--- src/rtl/gfx_pkg.sv ---
// gfx_pkg: shared widths, write record type and grant encodings for the gfx write arbiter
package gfx_pkg;
  localparam int GFX_ADDR_BITS = 12;
  localparam int GFX_DATA_BITS = 16;
  typedef struct packed {
    logic [GFX_ADDR_BITS-1:0] addr;
    logic [GFX_DATA_BITS-1:0] data;
  } gfx_wr_t;
  typedef enum logic [2:0] {GNT_IDLE, GNT_COP, GNT_HOLD, GNT_CPU, GNT_FORCE} gnt_e;
endpackage

--- src/rtl/gfx_wr_fifo.sv ---
// gfx_wr_fifo: synchronous fall-through FIFO of register writes
module gfx_wr_fifo
  import gfx_pkg::*;
#(
  parameter int DEPTH = 4
) (
  input  logic    clk,
  input  logic    rst,
  input  logic    push,
  input  logic    pop,
  input  gfx_wr_t wdata,
  output gfx_wr_t head,
  output logic    full,
  output logic    empty
);
  localparam int AW = $clog2(DEPTH);
  logic [AW:0] wr_ptr, rd_ptr;
  gfx_wr_t mem [DEPTH];
  logic do_push, do_pop;
  assign empty = wr_ptr == rd_ptr;
  assign full = (wr_ptr[AW-1:0] == rd_ptr[AW-1:0]) && (wr_ptr[AW] != rd_ptr[AW]);
  assign head = mem[rd_ptr[AW-1:0]];
  // a pop does not free a slot for a same-cycle push
  assign do_push = push && !full;
  assign do_pop = pop && !empty;
  always_ff @(posedge clk or posedge rst)
    if (rst) begin
      wr_ptr <= '0;
      rd_ptr <= '0;
    end else begin
      if (do_push) wr_ptr <= wr_ptr + 1'b1;
      if (do_pop) rd_ptr <= rd_ptr + 1'b1;
    end
  always_ff @(posedge clk)
    if (do_push) mem[wr_ptr[AW-1:0]] <= wdata;
endmodule

--- src/rtl/gfx_wr_arbiter.sv ---
// gfx_wr_arbiter: shares the gfx register write bus between copper (priority) and queued CPU writes
module gfx_wr_arbiter
  import gfx_pkg::*;
#(
  parameter int FIFO_DEPTH = 4,
  parameter int MAX_STARVE = 8,
  parameter int ADDR_BITS  = GFX_ADDR_BITS,
  parameter int DATA_BITS  = GFX_DATA_BITS
) (
  input  logic                 clk,
  input  logic                 rst,
  input  logic [ADDR_BITS-1:0] cpu_address,
  input  logic [DATA_BITS-1:0] cpu_data,
  input  logic                 cpu_wr,
  input  logic [ADDR_BITS-1:0] cop_address,
  input  logic [DATA_BITS-1:0] cop_data,
  input  logic                 cop_wr,
  input  logic                 clr_flags,
  output logic [ADDR_BITS-1:0] gfx_address,
  output logic [DATA_BITS-1:0] gfx_data,
  output logic                 gfx_wr,
  output logic                 fifo_full,
  output logic                 cpu_ovf,
  output logic                 cop_ovr
);
  localparam int SW = $clog2(MAX_STARVE + 1);
  logic [SW-1:0] starve_cnt, starve_nxt;
  gfx_wr_t cpu_in, cop_in, head, hold, issue;
  logic hold_v, hold_v_nxt, hold_load, fifo_empty, pop, cop_drop;
  gnt_e gnt;
  assign cpu_in = '{addr: cpu_address, data: cpu_data};
  assign cop_in = '{addr: cop_address, data: cop_data};
  gfx_wr_fifo #(.DEPTH(FIFO_DEPTH)) u_fifo (
    .clk(clk), .rst(rst), .push(cpu_wr), .pop(pop), .wdata(cpu_in),
    .head(head), .full(fifo_full), .empty(fifo_empty)
  );
  always_comb begin
    gnt = (!fifo_empty && starve_cnt == SW'(MAX_STARVE)) ? GNT_FORCE :
          hold_v ? GNT_HOLD : cop_wr ? GNT_COP : !fifo_empty ? GNT_CPU : GNT_IDLE;
    issue = gnt == GNT_HOLD ? hold : gnt == GNT_COP ? cop_in : head;
    pop = gnt == GNT_FORCE || gnt == GNT_CPU;
    // during a forced CPU slot the incoming copper write parks in hold unless hold is busy
    cop_drop = gnt == GNT_FORCE && cop_wr && hold_v;
    hold_load = cop_wr && (gnt == GNT_HOLD || (gnt == GNT_FORCE && !hold_v));
    hold_v_nxt = gnt == GNT_HOLD ? cop_wr : gnt == GNT_FORCE ? (hold_v || cop_wr) : hold_v;
    starve_nxt = (fifo_empty || pop) ? '0 :
                 ((gnt == GNT_HOLD || gnt == GNT_COP) && starve_cnt < SW'(MAX_STARVE)) ?
                 starve_cnt + 1'b1 : starve_cnt;
  end
  always_ff @(posedge clk or posedge rst)
    if (rst) begin
      hold_v <= 1'b0;
      hold <= '0;
      starve_cnt <= '0;
      gfx_wr <= 1'b0;
      gfx_address <= '0;
      gfx_data <= '0;
      cpu_ovf <= 1'b0;
      cop_ovr <= 1'b0;
    end else begin
      hold_v <= hold_v_nxt;
      if (hold_load) hold <= cop_in;
      starve_cnt <= starve_nxt;
      gfx_wr <= gnt != GNT_IDLE;
      if (gnt != GNT_IDLE) begin
        gfx_address <= issue.addr;
        gfx_data <= issue.data;
      end
      cpu_ovf <= (cpu_wr && fifo_full) || (cpu_ovf && !clr_flags);
      cop_ovr <= cop_drop || (cop_ovr && !clr_flags);
    end
endmodule
--- config.mk ---
export PLATFORM = ihp-sg13g2
export DESIGN_NAME = gfx_wr_arbiter
export DESIGN_NICKNAME = d
export VERILOG_FILES = /design/src/rtl/gfx_pkg.sv /design/src/rtl/gfx_wr_fifo.sv /design/src/rtl/gfx_wr_arbiter.sv
export SDC_FILE = /design/constraint.sdc
export NUM_CORES = 1
export LEC_CHECK = 0
export BUFFER_PORTS_ARGS = -buffer_cell sg13g2_buf_2
export CAP_MARGIN = 20
export CORE_ASPECT_RATIO = 1.5
export CORE_MARGIN = 17
export CORE_UTILIZATION = 50
export DETAILED_ROUTE_END_ITERATION = 8
export PLACE_DENSITY = 0.82
export SETUP_SLACK_MARGIN = 0.15
export SLEW_MARGIN = 20
export SYNTH_ARGS = -nofsm -noshare
export SYNTH_HDL_FRONTEND = slang
export SYNTH_SLANG_ARGS = --single-unit
export TNS_END_PERCENT = 100
--- constraint.sdc ---
create_clock -name clk -period 3.5 [get_ports clk]
set_clock_uncertainty 0.05 [all_clocks]
set_input_delay 0.175 -clock clk [delete_from_list [all_inputs] [get_ports clk]]
set_output_delay 0.175 -clock clk [all_outputs]
set_load 0.005 [all_outputs]
--- ihp-sg13g2_excerpts/config.mk ---
# From ihp-sg13g2/config.mk (excerpt)
# The design's config.mk overrides what is set with ?=.
export DONT_USE_CELLS += \
sg13g2_lgcp_1 \
sg13g2_sighold \
sg13g2_slgcp_1 \
sg13g2_dfrbp_2
export CORE_MARGIN ?= 17.5
export PLACE_DENSITY ?= 0.65
export MIN_ROUTING_LAYER    ?= Metal2
export MAX_ROUTING_LAYER    ?= Metal5
--- ihp-sg13g2_excerpts/tech.lef ---
# From ihp-sg13g2/lef/sg13g2_tech.lef (excerpt)
LAYER Metal1
  TYPE ROUTING ;
  DIRECTION HORIZONTAL ;
  PITCH 0.42 ;
  WIDTH 0.16 ;
END Metal1
LAYER Metal2
  TYPE ROUTING ;
  DIRECTION VERTICAL ;
  PITCH 0.48 ;
  WIDTH 0.20 ;
END Metal2
LAYER Metal3
  TYPE ROUTING ;
  DIRECTION HORIZONTAL ;
  PITCH 0.42 ;
  WIDTH 0.20 ;
END Metal3
LAYER Metal4
  TYPE ROUTING ;
  DIRECTION VERTICAL ;
  PITCH 0.48 ;
  WIDTH 0.20 ;
END Metal4
LAYER Metal5
  TYPE ROUTING ;
  DIRECTION HORIZONTAL ;
  PITCH 0.42 ;
  WIDTH 0.20 ;
END Metal5
# From ihp-sg13g2/lef/sg13g2_stdcell.lef (excerpt)
SITE CoreSite
  CLASS CORE ;
  SIZE 0.48 BY 3.78 ;
END CoreSite
--- ihp-sg13g2_excerpts/setRC.tcl ---
# From ihp-sg13g2/setRC.tcl (excerpt)
# kohm/um and pF/um, for estimates until the routed wires are extracted.
set_layer_rc -layer Metal2 -resistance 2.53519E-03 -capacitance 1.69121E-04
set_layer_rc -layer Metal3 -resistance 1.54329E-03 -capacitance 1.82832E-04
set_layer_rc -layer Metal4 -resistance 6.31424E-04 -capacitance 1.66454E-04
set_layer_rc -layer Metal5 -resistance 6.84051E-04 -capacitance 8.57431E-05
set_wire_rc -signal -resistance 2.07259E-03 -capacitance 1.73072E-04
set_wire_rc -clock -resistance 2.48603E-03 -capacitance 1.44812E-04
--- ihp-sg13g2_excerpts/cells.lib ---
/* Parts of the Liberty data used for synthesis and timing (excerpt, values as in the source).
   Cells: for some kinds of gate, the type with the most total area after synthesis (run 1). It also
   covers part of the worst setup path after synthesis (run 1). Delay tables are given for some arcs
   of that path. Where several tables fit an arc's edges, the slowest sets its delay; tables that
   set no delay on this path are left out. Everything else is left out. */
/* ihp-sg13g2/lib/sg13g2_stdcell_typ_1p20V_25C.lib */
library (sg13g2_stdcell_typ_1p20V_25C) {
  delay_model : table_lookup;
  capacitive_load_unit (1,pf);
  leakage_power_unit : "1pW";
  time_unit : "1ns";
  voltage_unit : "1V";
  nom_temperature : 25;
  nom_voltage : 1.2;
  operating_conditions (sg13g2_stdcell_typ_1p20V_25C) {
    process : 1;
    temperature : 25;
    voltage : 1.2;
  }
  lu_table_template (TIMING_DELAY_7x7ds1) {
    variable_1 : input_net_transition;
    variable_2 : total_output_net_capacitance;
  }
  cell (sg13g2_a221oi_1) {
    area : 14.5152;
    cell_leakage_power : 157.856;
    pin (Y) {
      direction : "output";
      function : "!((A1*A2)+(B1*B2)+C1)";
    }
    pin (A1) {
      direction : "input";
      capacitance : 0.00296655;
    }
    pin (A2) {
      direction : "input";
      capacitance : 0.00300247;
    }
    pin (B1) {
      direction : "input";
      capacitance : 0.00292453;
    }
    pin (B2) {
      direction : "input";
      capacitance : 0.00302059;
    }
    pin (C1) {
      direction : "input";
      capacitance : 0.0028559;
    }
  }
  cell (sg13g2_buf_16) {
    area : 45.36;
    pin (X) {
      direction : "output";
      function : "A";
      timing () {
        related_pin : "A";
        timing_sense : positive_unate;
        timing_type : combinational;
        cell_rise (TIMING_DELAY_7x7ds1) {
          index_1 ("0.0186, 0.0966, 0.174, 0.3294, 0.6408, 1.263, 2.5074");
          index_2 ("0.001, 0.3744, 0.624, 1.0368, 1.728, 2.88, 4.8");
          values ( \
            "0.0559696, 0.129942, 0.174003, 0.246122, 0.366899, 0.567565, 0.901839", \
            "0.09361, 0.168776, 0.212744, 0.284899, 0.405533, 0.606663, 0.940961", \
            "0.118026, 0.195208, 0.238981, 0.311206, 0.431669, 0.632459, 0.966917", \
            "0.153532, 0.234971, 0.278392, 0.350112, 0.470125, 0.670778, 1.00496", \
            "0.20233, 0.294003, 0.336776, 0.408536, 0.527923, 0.72739, 1.06152", \
            "0.267844, 0.375442, 0.419163, 0.490642, 0.60992, 0.808407, 1.14129", \
            "0.357741, 0.487835, 0.534002, 0.609052, 0.728364, 0.926306, 1.25873" \
          );
        }
      }
    }
    pin (A) {
      direction : "input";
      capacitance : 0.0170499;
    }
  }
  cell (sg13g2_buf_8) {
    area : 23.5872;
    cell_leakage_power : 692.69;
    pin (X) {
      direction : "output";
      function : "A";
    }
    pin (A) {
      direction : "input";
      capacitance : 0.00856578;
    }
  }
  cell (sg13g2_dfrbpq_1) {
    area : 48.9888;
    cell_leakage_power : 510.516;
    pin (Q) {
      direction : "output";
      function : "IQ";
    }
    pin (CLK) {
      direction : "input";
      capacitance : 0.00276968;
    }
    pin (D) {
      direction : "input";
      capacitance : 0.00141962;
    }
    pin (RESET_B) {
      direction : "input";
      capacitance : 0.00508666;
    }
    ff (IQ,IQN) {
      clear : "RESET_B'";
      clocked_on : "CLK";
      next_state : "D";
    }
  }
  cell (sg13g2_mux2_1) {
    area : 18.144;
    cell_leakage_power : 246.339;
    pin (X) {
      direction : "output";
      function : "(!S*A0)+(S*A1)";
      timing () {
        related_pin : "S";
        timing_sense : negative_unate;
        timing_type : combinational;
        when : "(A0 * !A1)";
        cell_fall (TIMING_DELAY_7x7ds1) {
          index_1 ("0.0186, 0.0966, 0.174, 0.3294, 0.6408, 1.263, 2.5074");
          index_2 ("0.001, 0.0234, 0.039, 0.0648, 0.108, 0.18, 0.3");
          values ( \
            "0.138607, 0.204684, 0.240811, 0.299048, 0.395457, 0.555442, 0.821987", \
            "0.171992, 0.237997, 0.274246, 0.332492, 0.428918, 0.58914, 0.855724", \
            "0.193266, 0.259153, 0.295551, 0.353757, 0.450214, 0.610351, 0.876965", \
            "0.223782, 0.289763, 0.326061, 0.384371, 0.480781, 0.640974, 0.90745", \
            "0.268417, 0.334422, 0.370815, 0.429111, 0.525507, 0.685743, 0.952196", \
            "0.330238, 0.396961, 0.433315, 0.491585, 0.588106, 0.748273, 1.01484", \
            "0.412935, 0.481315, 0.517845, 0.576458, 0.672935, 0.833431, 1.0999" \
          );
        }
      }
    }
    pin (A0) {
      direction : "input";
      capacitance : 0.00278055;
    }
    pin (A1) {
      direction : "input";
      capacitance : 0.00288461;
    }
    pin (S) {
      direction : "input";
      capacitance : 0.00505031;
    }
  }
  cell (sg13g2_nand3b_1) {
    area : 12.7008;
    pin (Y) {
      direction : "output";
      function : "!(!A_N*B*C)";
      timing () {
        related_pin : "A_N";
        timing_sense : positive_unate;
        timing_type : combinational;
        cell_rise (TIMING_DELAY_7x7ds1) {
          index_1 ("0.0186, 0.0966, 0.174, 0.3294, 0.6408, 1.263, 2.5074");
          index_2 ("0.001, 0.0234, 0.039, 0.0648, 0.108, 0.18, 0.3");
          values ( \
            "0.0549079, 0.1195, 0.162832, 0.234508, 0.354152, 0.553448, 0.885461", \
            "0.088347, 0.153572, 0.19705, 0.268636, 0.388261, 0.587871, 0.919588", \
            "0.109583, 0.17525, 0.218786, 0.290191, 0.409819, 0.609231, 0.94149", \
            "0.139806, 0.207043, 0.25019, 0.321721, 0.441278, 0.640783, 0.972894", \
            "0.180736, 0.252942, 0.295869, 0.367354, 0.48638, 0.685741, 1.01781", \
            "0.236668, 0.320865, 0.363197, 0.434253, 0.55363, 0.751948, 1.08296", \
            "0.308638, 0.411987, 0.459141, 0.530151, 0.649159, 0.848522, 1.18019" \
          );
        }
      }
    }
    pin (A_N) {
      direction : "input";
      capacitance : 0.00222256;
    }
    pin (B) {
      direction : "input";
      capacitance : 0.00297309;
    }
    pin (C) {
      direction : "input";
      capacitance : 0.00298984;
    }
  }
  cell (sg13g2_o21ai_1) {
    area : 9.072;
    cell_leakage_power : 126.64;
    pin (Y) {
      direction : "output";
      function : "!((A1+A2)*B1)";
    }
    pin (A1) {
      direction : "input";
      capacitance : 0.00337155;
    }
    pin (A2) {
      direction : "input";
      capacitance : 0.0033406;
    }
    pin (B1) {
      direction : "input";
      capacitance : 0.00320963;
    }
  }
}
Use of the excerpt's cells after synthesis (run 1):

Instances and area
* dfrbpq_1: number 182, total area 8916.0 um^2
* mux2_1: number 140, total area 2540.2 um^2
* a221oi_1: number 17, total area 246.8 um^2
* buf_8: number 10, total area 235.9 um^2
* o21ai_1: number 26, total area 235.9 um^2
* buf_16: number 2, total area 90.7 um^2
* nand3b_1: number 1, total area 12.7 um^2
* other types (22): number 248, total area 3013.2 um^2
* total: number 626, total area 15291.3 um^2

Cell delays on the worst setup path before layout (run 1):

Ideal clock, no wire load.

* path kind: register -> register
* launch clock arrival: 0.0000 ns

Arcs
* dfrbpq_1: timing arc CLK to Q, edges rise to rise, input slew 0.0000 ns, load 0.0087 pF, arc delay 0.1698 ns, output arrival 0.1698 ns
* buf_8: timing arc A to X, edges rise to rise, input slew 0.0467 ns, load 0.0224 pF, arc delay 0.0779 ns, output arrival 0.2477 ns
* xnor2_1: timing arc A to Y, edges rise to rise, input slew 0.0259 ns, load 0.0082 pF, arc delay 0.0997 ns, output arrival 0.3474 ns
* and3_1: timing arc B to X, edges rise to rise, input slew 0.1058 ns, load 0.0039 pF, arc delay 0.1422 ns, output arrival 0.4896 ns
* buf_4: timing arc A to X, edges rise to rise, input slew 0.0371 ns, load 0.0127 pF, arc delay 0.0904 ns, output arrival 0.5800 ns
* nand3b_1: timing arc A_N to Y, edges rise to rise, input slew 0.0310 ns, load 0.0097 pF, arc delay 0.0854 ns, output arrival 0.6654 ns
* or2_1: timing arc B to X, edges rise to rise, input slew 0.0676 ns, load 0.0039 pF, arc delay 0.0821 ns, output arrival 0.7475 ns
* buf_4: timing arc A to X, edges rise to rise, input slew 0.0280 ns, load 0.0212 pF, arc delay 0.0924 ns, output arrival 0.8400 ns
* buf_16: timing arc A to X, edges rise to rise, input slew 0.0386 ns, load 0.0632 pF, arc delay 0.0780 ns, output arrival 0.9180 ns
* buf_16: timing arc A to X, edges rise to rise, input slew 0.0304 ns, load 0.0510 pF, arc delay 0.0716 ns, output arrival 0.9896 ns
* mux2_1: timing arc S to X, edges rise to fall, input slew 0.0271 ns, load 0.0014 pF, arc delay 0.1435 ns, output arrival 1.1331 ns

* arrival time: 1.1331 ns
* data required time: 3.3283 ns
* setup slack: 2.1952 ns

==> results of run 1 <==
[cells in the mapped netlist (3+ instances only)]
master / instances / area share (%)
o21ai_1: 26 / 1.5
buf_2: 7 / 0.42
xnor2_1: 9 / 0.85
a221oi_1: 17 / 1.6
nand2b_1: 10 / 0.59
inv_1: 16 / 0.57
buf_1: 24 / 1.1
nor3_1: 23 / 1.4
buf_8: 10 / 1.5
a21oi_1: 22 / 1.3
dfrbpq_1: 182 / 58
mux4_1: 28 / 7.0
a22oi_1: 13 / 0.92
nor2b_1: 3 / 0.18
nand2_1: 31 / 1.5
buf_4: 7 / 0.66
nor4_1: 11 / 0.78
xor2_1: 3 / 0.28
nor2_1: 29 / 1.4
mux2_1: 140 / 17
[cell families after synthesis]
logic type / synth area share [%]
flops: 58.3
mux: 23.6
simple gates: 6.61
compound gates: 5.38
buf+inv: 4.92
xor+xnor: 1.14
other cells: 0.0475
[worst min-delay path by stage]
| stage | endpoint | cells after the start | start | slack (ps) |
|---|---|---|---|---|
| detailed placement | gfx_address[4]$_DFFE_PP0P_ | 2 | gfx_address[4]$_DFFE_PP0P_ | 250 |
| global route | gfx_address[10]$_DFFE_PP0P_ | 2 | rst | 110 |
| finish | gfx_address[10]$_DFFE_PP0P_ | 2 | rst | 100 |
| global placement | starve_cnt[3]$_DFFE_PP0P_ | 2 | starve_cnt[0]$_DFFE_PP0P_ | 250 |
| floorplan | starve_cnt[3]$_DFFE_PP0P_ | 2 | starve_cnt[0]$_DFFE_PP0P_ | 230 |
| CTS | gfx_address[10]$_DFFE_PP0P_ | 2 | rst | 100 |
[power breakdown]
group          total, µW  switching, µW  internal [µW]
Combinational       2020            789           1230
Clock               2010            646           1360
Sequential          4480            346           4130
[timing repair]
action	CTS	global route
setup buffers	0	0
endpoints found under the hold margin	150	0
hold buffers	59	0
[per-layer routing]
| metal | routed length (µm) | part of all wire (%) |
|---|---|---|
| Metal3 | 11300 | 44 |
| Metal4 | 412 | 1.6 |
| Metal2 | 14000 | 54 |
| Metal5 | 0 | 0 |
[stage by stage]
step | hold WS, ps | instance area (µm²) | utilization, %
finish | 100 | 19300 | 64.1
detailed placement | 249 | 16800 | 55.7
global placement | 249 | 16800 | 55.7
CTS | 102 | 19300 | 64.1
floorplan | 233 | 16100 | -
global route | 115 | 19300 | 64.1
[state kept, by name (all words and copies together), names as in the netlist]
| signal | flops |
|---|---|
| cop_ovr | 1 |
| cpu_ovf | 1 |
| gfx_address | 12 |
| gfx_data | 16 |
| gfx_wr | 1 |
| hold | 28 |
| hold_v | 1 |
| starve_cnt | 4 |
| u_fifo.mem | 112 |
| u_fifo.rd_ptr | 3 |
| u_fifo.wr_ptr | 3 |
[area by class of cell]
class	instances	area, µm²	share of cell area [%]
multi-input combinational	377	5620	29.1
clock inverter	10	54.4	0.282
clock buffer	49	1500	7.80
sequential	182	8920	46.2
tie	112	813	4.22
timing repair buffer	219	2290	11.9
inverter	16	87.1	0.452
==> results.json, run 1 <==
{
  "outcome": "complete, but fails checks",
  "violations": "max-fanout violations",
  "drc": 0,
  "ir_worst_vdd_mv": 9.32,
  "p_leak_uw": 0.841,
  "rr_endpoint": "hold[18]$_DFFE_PP0P_",
  "finalCriticalPeriod_ps": 1940,
  "final_nets": 1018,
  "drv_cap": 0,
  "core-area_um2": 30100,
  "clk_latency_ps": 370,
  "ant_nets": 0,
  "firstDrtPassIters": 4,
  "synth-main-ff-cell": "dfrbpq_1",
  "n_tap_cell": 0,
  "dp_hpwl_um": 19200,
  "clock-sinks": 182,
  "rrSetupSlack_ps": 1560,
  "grtUsagemetal3_pct": 12.7,
  "drive_above_1_share_pct": 14.8,
  "die_w_um": 177,
  "ys_types": 29,
  "slew_headroom_pct": 85.3,
  "grt_max_degree": 17,
  "grt_usage_pct": 8.08,
  "worst-path-stages": 7,
  "crit_path_end": "hold[18]$_DFFE_PP0P_",
  "areaGrowthSynthToFinish_pct": 26.1,
  "cts_buffer_depth": 3,
  "antenna_found_initial": 0,
  "r2r-start": "u_fifo.rd_ptr[1]$_DFFE_PP0P_",
  "diodes": 0,
  "setup_viol": 0,
  "syn_inst": 626,
  "fin_tns_setup_ps": 0,
  "reg2reg_depth": 7,
  "use_metal2_pct": 20.4,
  "die_h_um": 248,
  "dp.cells": 847,
  "vias_per_cell": 5.85,
  "setup_slack_ps": 1560,
  "use_metal4_pct": 0,
  "ys_seq_elements": 182,
  "nFillCells": 1342,
  "synth_area_um2": 15300,
  "cts_buffers": 49,
  "power_density_nw_per_um2": 441,
  "worstPathArrival_ps": 2140,
  "grt.overflow.total": 0,
  "fanout_violations": 1,
  "initial_core_util_pct": 50.8,
  "totalPowerFinal_uw": 8510,
  "cp_slowest_cell": "a22oi_1",
  "grt_setup_unrepaired": "no",
  "busiest_layer": "Metal2",
  "synth_warnings": 1,
  "stdcell_count": 965,
  "worstHoldPathType": "primary input to asynchronous set/reset pin",
  "cts_resized": 0,
  "worstSetupPathType": "register to register",
  "path_max_fanout": 8,
  "min_period_over_period_pct": 55.4,
  "gp_congestion": 0.462,
  "slew_viol_final": 0,
  "dieArea_um2": 43900,
  "fmax_ghz": 0.516,
  "dp_slack_ps": 1570,
  "most-common-layout-cells": "182 x dfrbpq_1, 140 x mux2_1, 112 x tiehi",
  "drtIter0Drc": 251,
  "avgSynthCellArea_um2": 24.4,
  "critPathMaxStageDelay_ps": 310,
  "cp-startpoint": "u_fifo.rd_ptr[1]$_DFFE_PP0P_",
  "critPathBufInv": 2,
  "wl_per_cell_um": 26.7,
  "io_buffers": 92,
  "first_global_vias": 6196,
  "startpoint_type": "register",
  "layout_commonest_cell": "dfrbpq_1",
  "clockRootBuffer": "buf_8",
  "h-tree-depth": 5,
  "end_kind": "register",
  "rows": 56,
  "grt_pass1_wl_um": 41000,
  "vias": 5646,
  "yosysSeqAreaShare_pct": 58.3,
  "num_io_pins": 93,
  "cp.required_ps": 3700,
  "crit_path_cell_trace": "xnor2_1, and3_1, nor2_2, a22oi_1, buf_2, buf_1, mux2_1",
  "hold_viol_final": 0,
  "clkTransAtPathRegs_ps": 30,
  "tightest_slew_ps": 368,
  "cts_tree": "built",
  "critical_path.top_delay_family": "buffers and inverters",
  "drt_wl_total_um": 25700
}
Note: power is estimated with default switching activity, not from simulation.
==> run 2: changes to the inputs <==
clock period = 1.9 ns   (was 3.5 ns; I/O delays follow)
==> results.json, run 2 (synthesis gave the netlist of run 1 again) <==
{
  "ant_nets": 0,
  "p_seq_share_pct": 52.3,
  "dp_slack_ps": 308,
  "utilization_pct": 64.4,
  "grt_pass1_wl_um": 41800,
  "final_nets": 1021,
  "clockRootBuffer": "buf_8",
  "dieArea_um2": 43900,
  "power_density_nw_per_um2": 815,
  "vias_per_cell": 5.99,
  "p_int_uw": 12400,
  "finalCriticalPeriod_ps": 1620,
  "min_period_over_period_pct": 85.3,
  "vias": 5795,
  "most-common-layout-cells": "182 x dfrbpq_1, 140 x mux2_1, 112 x tiehi",
  "areaGrowthSynthToFinish_pct": 26.6,
  "nFillCells": 1346,
  "tightest_slew_ps": 447,
  "fin_tns_setup_ps": 0,
  "worstPathArrival_ps": 1780,
  "critPathMaxStageDelay_ps": 240,
  "first_global_vias": 6174,
  "antenna_found_initial": 0,
  "outcome": "complete, but fails checks",
  "clock-sinks": 182,
  "grt_max_degree": 17,
  "dp_hpwl_um": 19100,
  "cp_slowest_cell": "nand2_1",
  "setup_slack_ps": 279,
  "drc": 0,
  "n_tap_cell": 0,
  "die_w_um": 177,
  "worstSetupPathType": "register to register",
  "gp_congestion": 0.463,
  "layout_commonest_cell": "dfrbpq_1",
  "multi_input_area_um2": 5620,
  "firstDrtPassIters": 4,
  "initial_core_util_pct": 50.8,
  "worstHoldPathType": "primary input to asynchronous set/reset pin",
  "cts_buffers": 49,
  "drt_wl_total_um": 26600,
  "grt_usage_pct": 8.26,
  "h-tree-depth": 5,
  "switchingPower_uw": 3360,
  "clk_latency_ps": 370,
  "drtIter0Drc": 289,
  "crit_path_cell_trace": "nor2b_1, nand2_1, nor2_2, buf_1, buf_1, nor3_1, nor4_1",
  "hold_viol_final": 0,
  "largest_register_ffs": 112,
  "startpoint_type": "register",
  "seqCellArea_um2": 8920,
  "cp.required_ps": 2060,
  "wl_per_cell_um": 27.5,
  "setup_viol": 0,
  "slew_headroom_pct": 82.2,
  "cts_tree": "built",
  "grt.overflow.total": 0,
  "violations": "max-fanout violations",
  "die_h_um": 248,
  "fmax_ghz": 0.617,
  "drive_above_1_share_pct": 16.0,
  "clkTransAtPathRegs_ps": 30,
  "p_sw_share_pct": 21.3,
  "io_buffers": 92,
  "pwr-share-comb_pct": 24.1,
  "p_leak_uw": 0.837,
  "slew_viol_final": 0,
  "cp_common_cell": "buf_1",
  "rows": 56,
  "num_io_pins": 93,
  "path_max_fanout": 8,
  "end_kind": "register",
  "critPathBufInv": 2,
  "cts_buffer_depth": 3,
  "critical_path.top_delay_family": "simple AND/OR/NAND/NOR gates",
  "drv_cap": 0,
  "core-area_um2": 30100,
  "grt_setup_unrepaired": "no",
  "fanout_violations": 1,
  "ir_worst_vdd_mv": 8.22,
  "clockPowerShare_pct": 23.6,
  "diodes": 0
}
==> run 2: worst paths after layout <==
path                                      startpoint                   endpoint  slack (ps)  depth (start not counted)
setup / recovery           starve_cnt[3]$_DFFE_PP0P_   gfx_data[11]$_DFFE_PP0P_         280                          7
hold / removal                                   rst  starve_cnt[2]$_DFFE_PP0P_          10                          2
setup reg to reg           starve_cnt[3]$_DFFE_PP0P_   gfx_data[11]$_DFFE_PP0P_         280                          7
hold reg to reg                  hold[9]$_DFFE_PP0P_    gfx_data[9]$_DFFE_PP0P_         260                          2
max in group asynchronous                        rst           gfx_wr$_DFF_PP0_        1240                          4
min in group clk                     cop_address[11]       hold[27]$_DFFE_PP0P_         240                          3
==> run 2: layout make-up <==
| type | count | share of cell area (%) |
|---|---|---|
| multi-input cells | 377 | 29.0 |
| flip-flops and latches | 182 | 46.0 |
| clock inverters | 10 | 0.281 |
| repair buffers | 222 | 12.2 |
| inverters | 16 | 0.450 |
| clock buffers | 49 | 7.77 |
| tie cells | 112 | 4.20 |
==> run 2: routing by layer <==
metal	GRT usage [%]	vias up	routed length [µm]
Metal4	0	2	443
Metal1	-	3006	-
Metal3	12.8	107	11600
Metal2	21.1	2680	14600
Metal5	0	-	22
==> run 2: power by group through the flow <==
stage          clock network, µW  registers, µW  logic, µW
5_1_grt                     3900           8390       4140
6_report                    3730           8250       3810
2_1_floorplan                  0           8060       3000
3_3_place_gp                   0           8260       3610
3_5_place_dp                   0           8290       3680
4_1_cts                     3740           8260       3800
==> run 2: worst register-to-register path: stages, from the launching register on <==
cell      delay (ps)
dfrbpq_1         210
nor2b_1          180
nand2_1          240
nor2_2           170
buf_1            180
buf_1            170
nor3_1            70
nor4_1           190
==> run 2: stage by stage <==
| step | area, µm² | power [µW] | hold slack [ps] | instances |
|---|---|---|---|---|
| floorplan | 16100 | 11100 | 156 | 737 |
| global placement | 16800 | 11900 | 246 | 847 |
| detailed placement | 16800 | 12000 | 248 | 847 |
| CTS | 19300 | 15800 | 5.61 | 965 |
| global route | 19400 | 16400 | 12.4 | 968 |
| finish | 19400 | 15800 | 12.7 | 968 |
==> run 2: timing repair <==
action	CTS	global route
gates resized for setup	0	1
hold buffers	59	0
endpoints found under the setup margin	0	2
hold endpoints to repair	156	0
setup buffers	0	3
